**src/rtl/serial_regfile.sv**
```systemverilog
`default_nettype none
// ============================================================================
// Module      : serial_regfile
// Description : Bit-serial register file. A start request rotates every
//               register through XLEN/DIGIT shift cycles, MSB digit first.
//               Two read ports expose the outgoing MSB digit. One serial
//               write port replaces the digit being recirculated. An
//               idle-only parallel port loads or inspects whole registers.
// Revision    : 1.0 - initial release
// ============================================================================
module serial_regfile #(
  parameter int XLEN     = 32,
  parameter int DIGIT    = 2,
  parameter int NREGS    = 16,
  parameter int ZERO_REG = 1,
  localparam int N       = XLEN / DIGIT,
  localparam int IDXW    = (N > 1) ? $clog2(N) : 1,
  localparam int SELW    = $clog2(NREGS)
) (
  input  logic              clk,
  input  logic              rst,
  input  logic              start,
  output logic              busy,
  output logic              done,
  output logic [IDXW-1:0]   digit_idx,
  input  logic [SELW-1:0]   r_sel1,
  input  logic [SELW-1:0]   r_sel2,
  output logic [DIGIT-1:0]  r_digit1,
  output logic [DIGIT-1:0]  r_digit2,
  input  logic              wr_en,
  input  logic [SELW-1:0]   wr_sel,
  input  logic [DIGIT-1:0]  wr_digit,
  input  logic              pld_en,
  input  logic [SELW-1:0]   pld_sel,
  input  logic [XLEN-1:0]   pld_data,
  input  logic [SELW-1:0]   dbg_sel,
  output logic [XLEN-1:0]   dbg_value
);

  typedef enum logic [0:0] {
    ST_IDLE   = 1'b0,
    ST_ROTATE = 1'b1
  } state_t;

  localparam logic [IDXW-1:0] C_LAST_IDX = IDXW'(N - 1);

  state_t            state_q, state_d;
  logic [IDXW-1:0]   idx_q, idx_d;
  logic              done_q, done_d;
  logic [XLEN-1:0]   regs_q [NREGS];
  logic [XLEN-1:0]   regs_d [NREGS];
  logic [DIGIT-1:0]  w_ins;

  // Next-state: idle-side parallel load / launch, rotate-side shift with digit insert
  always_comb begin
    state_d = state_q;
    idx_d   = idx_q;
    done_d  = 1'b0;
    regs_d  = regs_q;
    w_ins   = '0;
    case (state_q)
      ST_IDLE: begin
        // The load lands at this edge, so a simultaneous start rotates the new value
        if (pld_en) begin
          regs_d[pld_sel] = pld_data;
        end
        if (start) begin
          state_d = ST_ROTATE;
          idx_d   = '0;
        end
      end
      ST_ROTATE: begin
        for (int r = 0; r < NREGS; r++) begin
          w_ins = regs_q[r][XLEN-1 -: DIGIT];
          if (wr_en && (wr_sel == SELW'(r))) begin
            w_ins = wr_digit;
          end
          regs_d[r] = (regs_q[r] << DIGIT) | XLEN'(w_ins);
        end
        if (idx_q == C_LAST_IDX) begin
          state_d = ST_IDLE;
          idx_d   = '0;
          done_d  = 1'b1;
        end else begin
          idx_d = idx_q + IDXW'(1);
        end
      end
      default: begin
        state_d = ST_IDLE;
        idx_d   = '0;
      end
    endcase
    // Hard-wired zero register: storage never leaves 0, so reads need no masking
    if (ZERO_REG != 0) begin
      regs_d[0] = '0;
    end
  end

  // State, digit counter, done pulse and register storage
  always_ff @(posedge clk) begin
    if (rst) begin
      state_q <= ST_IDLE;
      idx_q   <= '0;
      done_q  <= 1'b0;
      for (int r = 0; r < NREGS; r++) begin
        regs_q[r] <= '0;
      end
    end else begin
      state_q <= state_d;
      idx_q   <= idx_d;
      done_q  <= done_d;
      for (int r = 0; r < NREGS; r++) begin
        regs_q[r] <= regs_d[r];
      end
    end
  end

  assign busy      = (state_q == ST_ROTATE);
  assign done      = done_q;
  assign digit_idx = idx_q;
  assign r_digit1  = regs_q[r_sel1][XLEN-1 -: DIGIT];
  assign r_digit2  = regs_q[r_sel2][XLEN-1 -: DIGIT];
  assign dbg_value = regs_q[dbg_sel];

endmodule
`default_nettype wire

```
**config.mk**
```make
export PLATFORM = asap7
export DESIGN_NAME = serial_regfile
export DESIGN_NICKNAME = d
export VERILOG_FILES = /design/src/rtl/serial_regfile.sv
export SDC_FILE = /design/constraint.sdc
export NUM_CORES = 1
export LEC_CHECK = 0
export ABC_AREA = 1
export BUFFER_PORTS_ARGS = -buffer_cell BUFx2_ASAP7_75t_R
export CORE_ASPECT_RATIO = 1.75
export CORE_MARGIN = 1
export CORE_UTILIZATION = 34
export CORNER = TC
export CTS_BUF_LIST = BUFx2_ASAP7_75t_R
export CTS_CLUSTER_SIZE = 10
export DETAILED_ROUTE_END_ITERATION = 10
export RECOVER_POWER = 50
export SYNTH_ARGS = -nofsm -noshare
export SYNTH_HDL_FRONTEND = slang
export SYNTH_SLANG_ARGS = --single-unit
```
**constraint.sdc**
```tcl
# times in ps, capacitances in fF
create_clock -name clk -period 800 [get_ports clk]
set_clock_uncertainty 20 [all_clocks]
set_input_delay 160 -clock clk [delete_from_list [all_inputs] [get_ports clk]]
set_output_delay 160 -clock clk [all_outputs]
set_load 1 [all_outputs]
```
==> flow_summary_export.csv, run 1 <==
group,metric,value,unit
drt,drt_pre_antenna_iters,4,
worst_setup_path,reg2reg_from,"busy",
global_routing,grt_pass1_wl,22.3,mm
drt,drt-total-wl,15.9,mm
worst_setup_path,slowest_delay,76,ps
clock_tree,tritoncts,"built",
placement,place_congestion,0.602,
die,die-height,52.3,µm
min_path,worst_hold_path.endpoint,"digit_idx[2]",
timing,setup_viol,0,
drt,avgRoutedWirePerCell,3.60,µm
drt,route.detailed.vias_per_inst,8.57,
min_path,worst_hold_stages,1,
worst_setup_path,startpoint_type,"primary input",
drt,remaining_drc_errors,0,
clock_tree,post_cts_resize_count,0,
clock_tree,clock_root_buffer,"BUFx2",
drt,initialDrtViolationCount,792,
synth,yosys_register_bits,486,
clock_tree,hold_buffers,0,
layout,final_layout_size_suffix_gt1_share,11.6,%
min_path,holdCritPathClass,"flop to flop",
die,die_w,30.7,µm
synth,synthDominantAreaCellType,"DFFHQNx1",
clock_tree,reg_clk_slew_reported_paths,26,ps
timing,finalWorstPathRequiredPeriod,774,ps
worst_setup_path,reg2reg_slack,78,ps
power,power_density_of_the_placed_cells,3290,nW/µm²
synth,syn-cell-area,491,µm²
outcome,failed_checks,"capacitance limit, slew limit",
min_path,holdCritStartpoint,"digit_idx[2]",
worst_setup_path,timing.critical_path.cells,"BUFx8 -> INVx4 -> BUFx24 -> AO21x1 -> AOI21x1 -> NOR2x1 -> OAI21x1 -> BUFx2",
synth,synthesis.instances,4041,
worst_setup_path,worst-endpoint-required,620,ps
power,leakagePower,401,nW
worst_setup_path,rr_endpoint,"regs_q[366]",
worst_setup_path,worst_setup_path_end_kind,"output pin",
timing,timing.final.crit_share,96.7,%
layout,layout_common_cells,"AOI21x1, AO21x1, DFFHQNx1",
layout,flow.area_growth_from_synthesis,1.41,%
placement,portBuffers,100,
timing,max_slew_margin,-126,%
worst_setup_path,reg2regPathDepth,6,
synth,synth_top_area_share,28.8,%
timing,worstMarginPinSlew,723,ps
worst_setup_path,crit_type,"primary input to output pin",
global_routing,gr-usage-all-layers,11.7,%
timing,grt_setup_unrepaired,"false",
timing,final-max-slew-violation-count,593,
synth,synth.net_count,4100,
global_routing,grt_start_max_net_pins,139,
placement,dp.cells,4264,
timing,top_achievable_clock_speed,1290,MHz
placement,dpl_worst_slack,108,ps
clock_tree,cts_setup_buffers,0,
die,die_area,1610,µm²
layout,finalNetCount,3946,
die,pin_count,101,
placement,hpwlAfterDp,10.2,mm
timing,report.final.hold_viol_count,0,
power,power.ir.vdd_worst,852,µV
worst_setup_path,worst_path_max_delay_cell,"INVx4",
global_routing,grt-ovfl-total,0,
layout,insertedDiodeCount,0,
clock_tree,cts.sinks,486,
layout,final_cells,4409,
worst_setup_path,path_max_fanout,108,
drt,dr_total_vias,37800,
outcome,run_status,"finished, violations left",
synth,synth_cell_types,30,
die,core_area,1430,µm²
synth,ys_seq_area_share,28.8,%
layout,final_common_cell,"AOI21x1",
synth,synth_area_leaders,"DFFHQNx1, AOI21x1, AO21x1",
timing,post-route-worst-setup-slack,26.1,ps
flow_run,max_cap_violations,4,
global_routing,vias_in_the_first_global_route,33500,
clock_tree,cts_max_level,3,
clock_tree,tritoncts.num_buffers,82,
die,core.rowCount,185,
clock_tree,clk_latency,132,ps
drt,antenna_violating_nets_post_route,0,
clock_tree,cts_buffer_depth,3,
timing,totalNegativeSetupSlack,0,ps
die,floorplan.initialDensity,34.3,%
worst_setup_path,critical_path_arrival,594,ps
synth,avgSynthCellArea,0.122,µm²
synth,ys_warn_count,1,
[sequential cells by signal (all words and copies together) (netlist names)]
register,count
regs_q,480
digit_idx,4
busy,1
done,1
[worst max-delay path by stage]
stage	start	endpoint	slack, ps	cells past startpoint
final	dbg_sel[0]	dbg_value[15]	26	8
after global routing	dbg_sel[0]	dbg_value[15]	62	8
after CTS	dbg_sel[0]	dbg_value[2]	107	9
after detailed placement	dbg_sel[0]	dbg_value[2]	108	9
after global placement	dbg_sel[0]	dbg_value[2]	116	9
after floorplan	dbg_sel[1]	dbg_value[18]	292	7
[area by class of cell]
class | count | area (µm²)
multi-input cells | 2756 | 300
clock inverters | 28 | 1.78
flip-flops and latches | 486 | 142
repair buffers | 165 | 15.4
inverters | 396 | 17.5
well taps | 463 | 13.5
clock buffers | 115 | 8.38
fillers | 7170 | 934
[worst max-delay path: cells and delay by family]
kind | cells | cell delay (ps)
buf+inv | 4 | 193
simple gates | 1 | 29
compound gates | 3 | 94
[Yosys cell counts (all sizes together)]
library cell and count:
NAND2 256, AOI211 4, OAI21 276, AND2 80, AOI221 1, OR3 5, NAND3 123, NOR2 283
AOI21 792, AO32 1, AO21 571, OR2 1, DFFHQN 486, BUF 403, AOI22 236, OA21 49
NOR3 35, AND3 16, AND4 25, OAI22 2, INV 396
[routing by layer]
layer / GRT usage, % / part of all wire [%] / up-vias / routed length, µm
M5: 2.89 / 3.2 / 4 / 507
M6: 0 / 0 / 4 / 0
M4: 2.12 / 8.4 / 284 / 1330
M7: 0.0343 / 0.069 / - / 11
M2: 24.0 / 33 / 21800 / 5240
M1: - / - / 13500 / -
M3: 26.9 / 55 / 2219 / 8770
[metrics by stage]
| stage | utilization, % | power [mW] | hold WS, ps | instance area [µm²] |
|---|---|---|---|---|
| after global routing | 34.8 | 1.68 | 18.8 | 498 |
| after floorplan | - | 1.15 | 36.5 | 491 |
| after CTS | 34.8 | 1.63 | 22.9 | 498 |
| after global placement | 34.1 | 1.21 | 38.3 | 488 |
| after detailed placement | 34.1 | 1.21 | 38.4 | 488 |
| final | 34.8 | 1.64 | 38.3 | 498 |
[where the power goes]
part | switching (mW) | internal, mW | leakage [nW]
clock network | 0.297 | 0.152 | 9.53
registers | 0.0272 | 0.753 | 107
logic | 0.288 | 0.120 | 284
total | 0.612 | 1.02 | 401
[cells by family after synthesis]
logic type             share of synthesized area (%)
AOI/OAI and AO/OA                               43.8
DFF                                             28.8
and+or+nand+nor                                 17.3
buffers and inverters                           10.0
No activity file was read; power rests on OpenSTA's default activity.
==> inputs of run 2 (changes only) <==
- CELL_PAD_IN_SITES_DETAIL_PLACEMENT: default -> 1
- CELL_PAD_IN_SITES_GLOBAL_PLACEMENT: default -> 1
- PLACE_DENSITY_LB_ADDON: default -> 0.1
==> run 2 against run 1 <==
The flow still finishes with violations (capacitance limit, slew limit). Count of clock-buffer cells in the layout grew 17. Combinational power grew 2%. Via count grew 0.82%. Maximum frequency grew 5.0%. Core utilization grew 0.11 points. Setup slack gained 37 ps. Critical path depth shrank 3. Largest power group unchanged. Global-route usage grew 1.4 points. Worst hold slack gained 0.13 ps. Critical endpoint is now regs_q[241]. Sequential share of layout area shrank 0.095 points. Flip-flop and latch count is the same. Total power grew 1.4%.
==> flow_summary_export.csv, run 2 (synthesis gave the netlist of run 1 again) <==
group,metric,value,unit
layout,finalNetCount,3965,
timing,max_slew_margin,-65.7,%
worst_setup_path,slowest_delay,189,ps
timing,finalWorstPathRequiredPeriod,737,ps
global_routing,grt_pass1_wl,24.5,mm
layout,largest_register,"regs_q",
layout,flow.area_growth_from_synthesis,1.73,%
die,die-height,52.3,µm
clock_tree,cts_setup_buffers,0,
die,die_area,1610,µm²
timing,report.final.hold_viol_count,0,
power,leakagePower,403,nW
drt,initialDrtViolationCount,537,
worst_setup_path,worst-endpoint-required,899,ps
worst_setup_path,critical_path_arrival,837,ps
min_path,holdCritPathClass,"flop to flop",
timing,final-max-slew-violation-count,461,
drt,dr_total_vias,38100,
worst_setup_path,worst_path_max_delay_cell,"BUFx2",
die,core.rowCount,185,
clock_tree,tritoncts,"built",
clock_tree,clk_latency,131,ps
global_routing,gr-usage-all-layers,13.1,%
timing,worstMarginPinSlew,530,ps
clock_tree,tritoncts.num_buffers,88,
timing,grt_setup_unrepaired,"false",
timing,setup_viol,0,
drt,avgRoutedWirePerCell,4.03,µm
drt,drt_pre_antenna_iters,4,
worst_setup_path,path_max_fanout,78,
clock_tree,hold_buffers,0,
placement,place_congestion,0.574,
timing,totalNegativeSetupSlack,0,ps
timing,top_achievable_clock_speed,1360,MHz
drt,antenna_violating_nets_post_route,0,
power,power.ir.vdd_worst,886,µV
timing,post-route-worst-setup-slack,62.7,ps
die,pin_count,101,
layout,final_layout_size_suffix_gt1_share,12.1,%
worst_setup_path,path_common_cell,"BUFx2",
outcome,run_status,"finished, violations left",
global_routing,vias_in_the_first_global_route,34400,
placement,hpwlAfterDp,11.3,mm
clock_tree,post_cts_resize_count,0,
clock_tree,reg_clk_slew_reported_paths,27,ps
clock_tree,cts_max_level,3,
clock_tree,cts_buffer_depth,3,
die,floorplan.initialDensity,34.3,%
global_routing,grt-ovfl-total,0,
placement,dpl_worst_slack,126,ps
timing,timing.final.crit_share,92.2,%
global_routing,grt_start_max_net_pins,118,
layout,insertedDiodeCount,0,
power,power_density_of_the_placed_cells,3320,nW/µm²
drt,remaining_drc_errors,0,
worst_setup_path,crit_type,"flop to flop",
flow_run,max_cap_violations,2,
layout,final_common_cell,"AOI21x1",
worst_setup_path,worst_setup_path_end_kind,"flop",
outcome,failed_checks,"capacitance limit, slew limit",
placement,portBuffers,100,
drt,route.detailed.vias_per_inst,8.60,
layout,post-route-util,34.9,%
layout,largest_register_ffs,480,
die,die_w,30.7,µm
drt,drt-total-wl,17.8,mm
layout,layout_common_cells,"AOI21x1, AO21x1, DFFHQNx1",
clock_tree,cts.sinks,486,
layout,layout.filler_cells,8485,
worst_setup_path,timing.critical_path.cells,"NAND2x1 -> BUFx2 -> BUFx2 -> AO21x1 -> AOI21x1",
die,core_area,1430,µm²
worst_setup_path,startpoint_type,"flop",
clock_tree,clock_root_buffer,"BUFx2",
[run 2: power by group]
| group | total (mW) | switching (mW) | internal (mW) |
|---|---|---|---|
| clock | 0.462 | 0.294 | 0.168 |
| sequential | 0.780 | 0.0265 | 0.753 |
| combinational | 0.417 | 0.296 | 0.121 |
| total | 1.66 | 0.617 | 1.04 |
[run 2: layout make-up]
| class | instances | area, µm² | area share [%] |
|---|---|---|---|
| multi-input combinational | 2756 | 300 | 60.0 |
| tap | 463 | 13.5 | 2.70 |
| timing repair buffer | 178 | 16.3 | 3.26 |
| inverter | 396 | 17.5 | 3.51 |
| clock inverter | 18 | 1.11 | 0.222 |
| clock buffer | 132 | 9.62 | 1.93 |
| sequential | 486 | 142 | 28.4 |
[run 2: metrics by stage]
stage / power, mW / instance area (µm²) / hold slack [ps] / cells
finish: 1.66 / 500 / 38.5 / 4429
global route: 1.71 / 500 / 17.7 / 4429
CTS: 1.67 / 500 / 19.9 / 4426
detailed placement: 1.23 / 489 / 39.8 / 4276
global placement: 1.23 / 489 / 38.1 / 4276
floorplan: 1.15 / 491 / 36.5 / 4041
[run 2: metal layers]
layer	vias up	global-route usage (%)	part of all wire (%)	routed length, µm
M1	13500	-	-	-
M2	22900	28.7	38	6860
M3	1439	30.3	55	9850
M4	221	1.72	4.6	827
M5	0	1.89	1.7	311
M6	0	0	0	0
M7	-	0	0	0
[run 2: worst max-delay path: cells and delay by family (launching register included)]
family | cells | cell delay, ps
flip-flops | 1 | 119
AND/OR/NAND/NOR | 1 | 131
buffers and inverters | 2 | 309
AO/OA/AOI/OAI | 2 | 70
[run 2: final timing paths]
kind | from | cells past startpoint | endpoint | slack [ps]
worst max-delay path | busy | 5 | regs_q[241] | 63
worst max register to register | busy | 5 | regs_q[241] | 63
worst min-delay path | digit_idx[2] | 1 | digit_idx[2] | 38
worst min register to register | digit_idx[2] | 1 | digit_idx[2] | 38
==> inputs of run 3 (changes only) <==
- ABC_AREA: 1 -> default
- CAP_MARGIN: default -> 20
- CTS_BUF_LIST: BUFx2_ASAP7_75t_R -> default
==> run 3 against run 2 <==
The run still ends with capacitance limit, slew limit unresolved. Routed wire length is 12% lower. Worst hold slack worse by 2.4 ps. First-iteration DRC count is 56% higher. Global-route usage is 0.84 points lower. Largest cell class unchanged.
==> flow_summary_export.csv, run 3 <==
group,metric,value,unit
layout,layout_common_cells,"NAND2x1, OA211x2, DFFHQNx1",
worst_setup_path,rr_endpoint,"regs_q[11]",
clock_tree,cts_setup_buffers,0,
global_routing,grt-ovfl-total,0,
die,pin_count,101,
clock_tree,hold_buffers,0,
synth,synth.top_cells.by_count,"NAND2x1, OA211x2, DFFHQNx1",
die,die_area,1490,µm²
outcome,failed_checks,"capacitance limit, slew limit",
die,floorplan.initialDensity,34.3,%
drt,antenna_violating_nets_post_route,0,
drt,remaining_drc_errors,0,
synth,synth_top_area_share,31.2,%
drt,dr_total_vias,33700,
clock_tree,tritoncts,"built",
synth,synthesis.instances,3426,
synth,synthDominantAreaCellType,"DFFHQNx1",
clock_tree,tritoncts.num_buffers,54,
outcome,run_status,"finished, violations left",
drt,initialDrtViolationCount,837,
worst_setup_path,reg2reg_from,"busy",
global_routing,vias_in_the_first_global_route,30600,
clock_tree,cts_buffer_depth,3,
min_path,worst_hold_stages,1,
worst_setup_path,worst-endpoint-required,851,ps
worst_setup_path,reg2reg_slack,61,ps
layout,largest_register,"regs_q",
global_routing,gr-usage-all-layers,12.3,%
worst_setup_path,worst_setup_path_end_kind,"flop",
timing,final.hold.worst_slack,36.1,ps
min_path,worst_hold_path.endpoint,"regs_q[111]",
clock_tree,cts_max_level,2,
synth,syn-cell-area,454,µm²
flow_run,max_cap_violations,1,
worst_setup_path,reg2regPathDepth,5,
synth,synthMostInstantiatedCell,"NAND2x1",
clock_tree,reg_clk_slew_reported_paths,12,ps
timing,totalNegativeSetupSlack,0,ps
worst_setup_path,crit_type,"flop to flop",
timing,final-max-slew-violation-count,269,
drt,avgRoutedWirePerCell,4.27,µm
drt,drt-total-wl,15.7,mm
synth,synth_flop_cell,"DFFHQNx1",
synth,avgSynthCellArea,0.133,µm²
placement,dp.cells,3602,
layout,final_common_cell,"NAND2x1",
placement,place_congestion,0.577,
synth,synth_cell_types,34,
die,die_w,29.6,µm
layout,flow.area_growth_from_synthesis,2.74,%
min_path,holdCritStartpoint,"regs_q[109]",
synth,synth_area_leaders,"DFFHQNx1, AOI211x1, OA211x2",
synth,ys_warn_count,1,
layout,finalNetCount,3272,
drt,route.detailed.vias_per_inst,9.19,
layout,final_cells,3670,
placement,hpwlAfterDp,9.96,mm
synth,yosys_register_bits,486,
global_routing,grt_start_max_net_pins,144,
placement,postPlaceCellArea,443,µm²
power,p_total,2.23,mW
global_routing,grt_pass1_wl,21.7,mm
drt,drt_pre_antenna_iters,4,
clock_tree,post_cts_resize_count,0,
die,die-height,50.4,µm
synth,synth.net_count,3485,
timing,finalWorstPathRequiredPeriod,739,ps
layout,insertedDiodeCount,0,
layout,largest_register_ffs,480,
worst_setup_path,startpoint_type,"flop",
power,leakagePower,362,nW
layout,final_layout_size_suffix_gt1_share,31.4,%
worst_setup_path,critical_path_arrival,790,ps
clock_tree,cts.sinks,486,
layout,stdcell_area,467,µm²
timing,setup_viol,0,
synth,synth-async-reset-ratio,0,%
timing,max_slew_margin,-24.0,%
clock_tree,clock_root_buffer,"BUFx16f",
die,core.rowCount,178,
min_path,holdCritPathClass,"flop to flop",
timing,report.final.hold_viol_count,0,
synth,ys_seq_area_share,31.2,%
timing,top_achievable_clock_speed,1350,MHz
placement,portBuffers,100,
power,power_density_of_the_placed_cells,4770,nW/µm²
timing,worstMarginPinSlew,397,ps
die,core_area,1330,µm²
timing,grt_setup_unrepaired,"false",
timing,timing.final.crit_share,92.4,%
worst_setup_path,path_max_fanout,57,
power,power.ir.vdd_worst,2320,µV
clock_tree,clk_latency,90,ps
run 3: cell types whose count changed after synthesis, sizes merged, moves of 205 or more:
cell,delta
AOI21,-787
OA211,+511
AO21,-426
AOI211,+411
NAND2,+337
OAI21,-275
NOR2,-205
run 3: layout make-up:
class | instances | area, µm²
Inverter | 208 | 9.29
Tap cell | 446 | 13.0
Clock inverter | 2 | 0.219
Timing Repair Buffer | 163 | 15.0
Fill cell | 7238 | 859
Clock buffer | 65 | 24.2
Sequential cell | 486 | 142
Multi-Input combinational cell | 2300 | 263
run 3: metrics by stage:
step	setup slack, ps	util (%)
2_1_floorplan	277	-
3_3_place_gp	118	33.4
3_5_place_dp	119	33.4
4_1_cts	118	35.2
5_1_grt	53.2	35.2
6_report	60.6	35.2
run 3: worst max path at each step:
stage                     startpoint            to  slack [ps]
after global routing            busy    regs_q[13]          53
after CTS                 dbg_sel[1]  dbg_value[6]         118
after detailed placement  dbg_sel[1]  dbg_value[6]         119
final                           busy    regs_q[11]          61
after global placement    dbg_sel[1]  dbg_value[6]         118
after floorplan           dbg_sel[1]  dbg_value[0]         277
run 3: routing by layer:
layer  part of all wire, %  GRT usage, %  wire length, µm  vias up
M3                      56          28.8             8720     1474
M7                       0             0                0        -
M1                       -             -                -    11900
M4                     5.6          1.93              875      219
M2                      36          25.7             5690    20100
M6                       0             0                0        0
M5                     2.4          2.16              375        0
run 3: kinds of logic after synthesis:
family / Yosys count / share of synthesized area (%)
xor+xnor: 1 / 0.0353
flops: 486 / 31.2
buf+inv: 640 / 10.8
simple gates: 945 / 18.4
compound gates: 1354 / 39.6
run 3: where the power goes:
part,leakage [nW],internal [mW],switching (mW)
combinational,213,0.174,0.207
sequential,109,0.791,0.0625
clock,39.3,0.678,0.316
total,362,1.64,0.585
run 3: critical path, cell delays in order, from the launching register on:
cell	delay, ps
DFFHQNx3	127
INVx1	195
BUFx2	140
BUFx6f	75
AO22x1	43
OA21x2	22
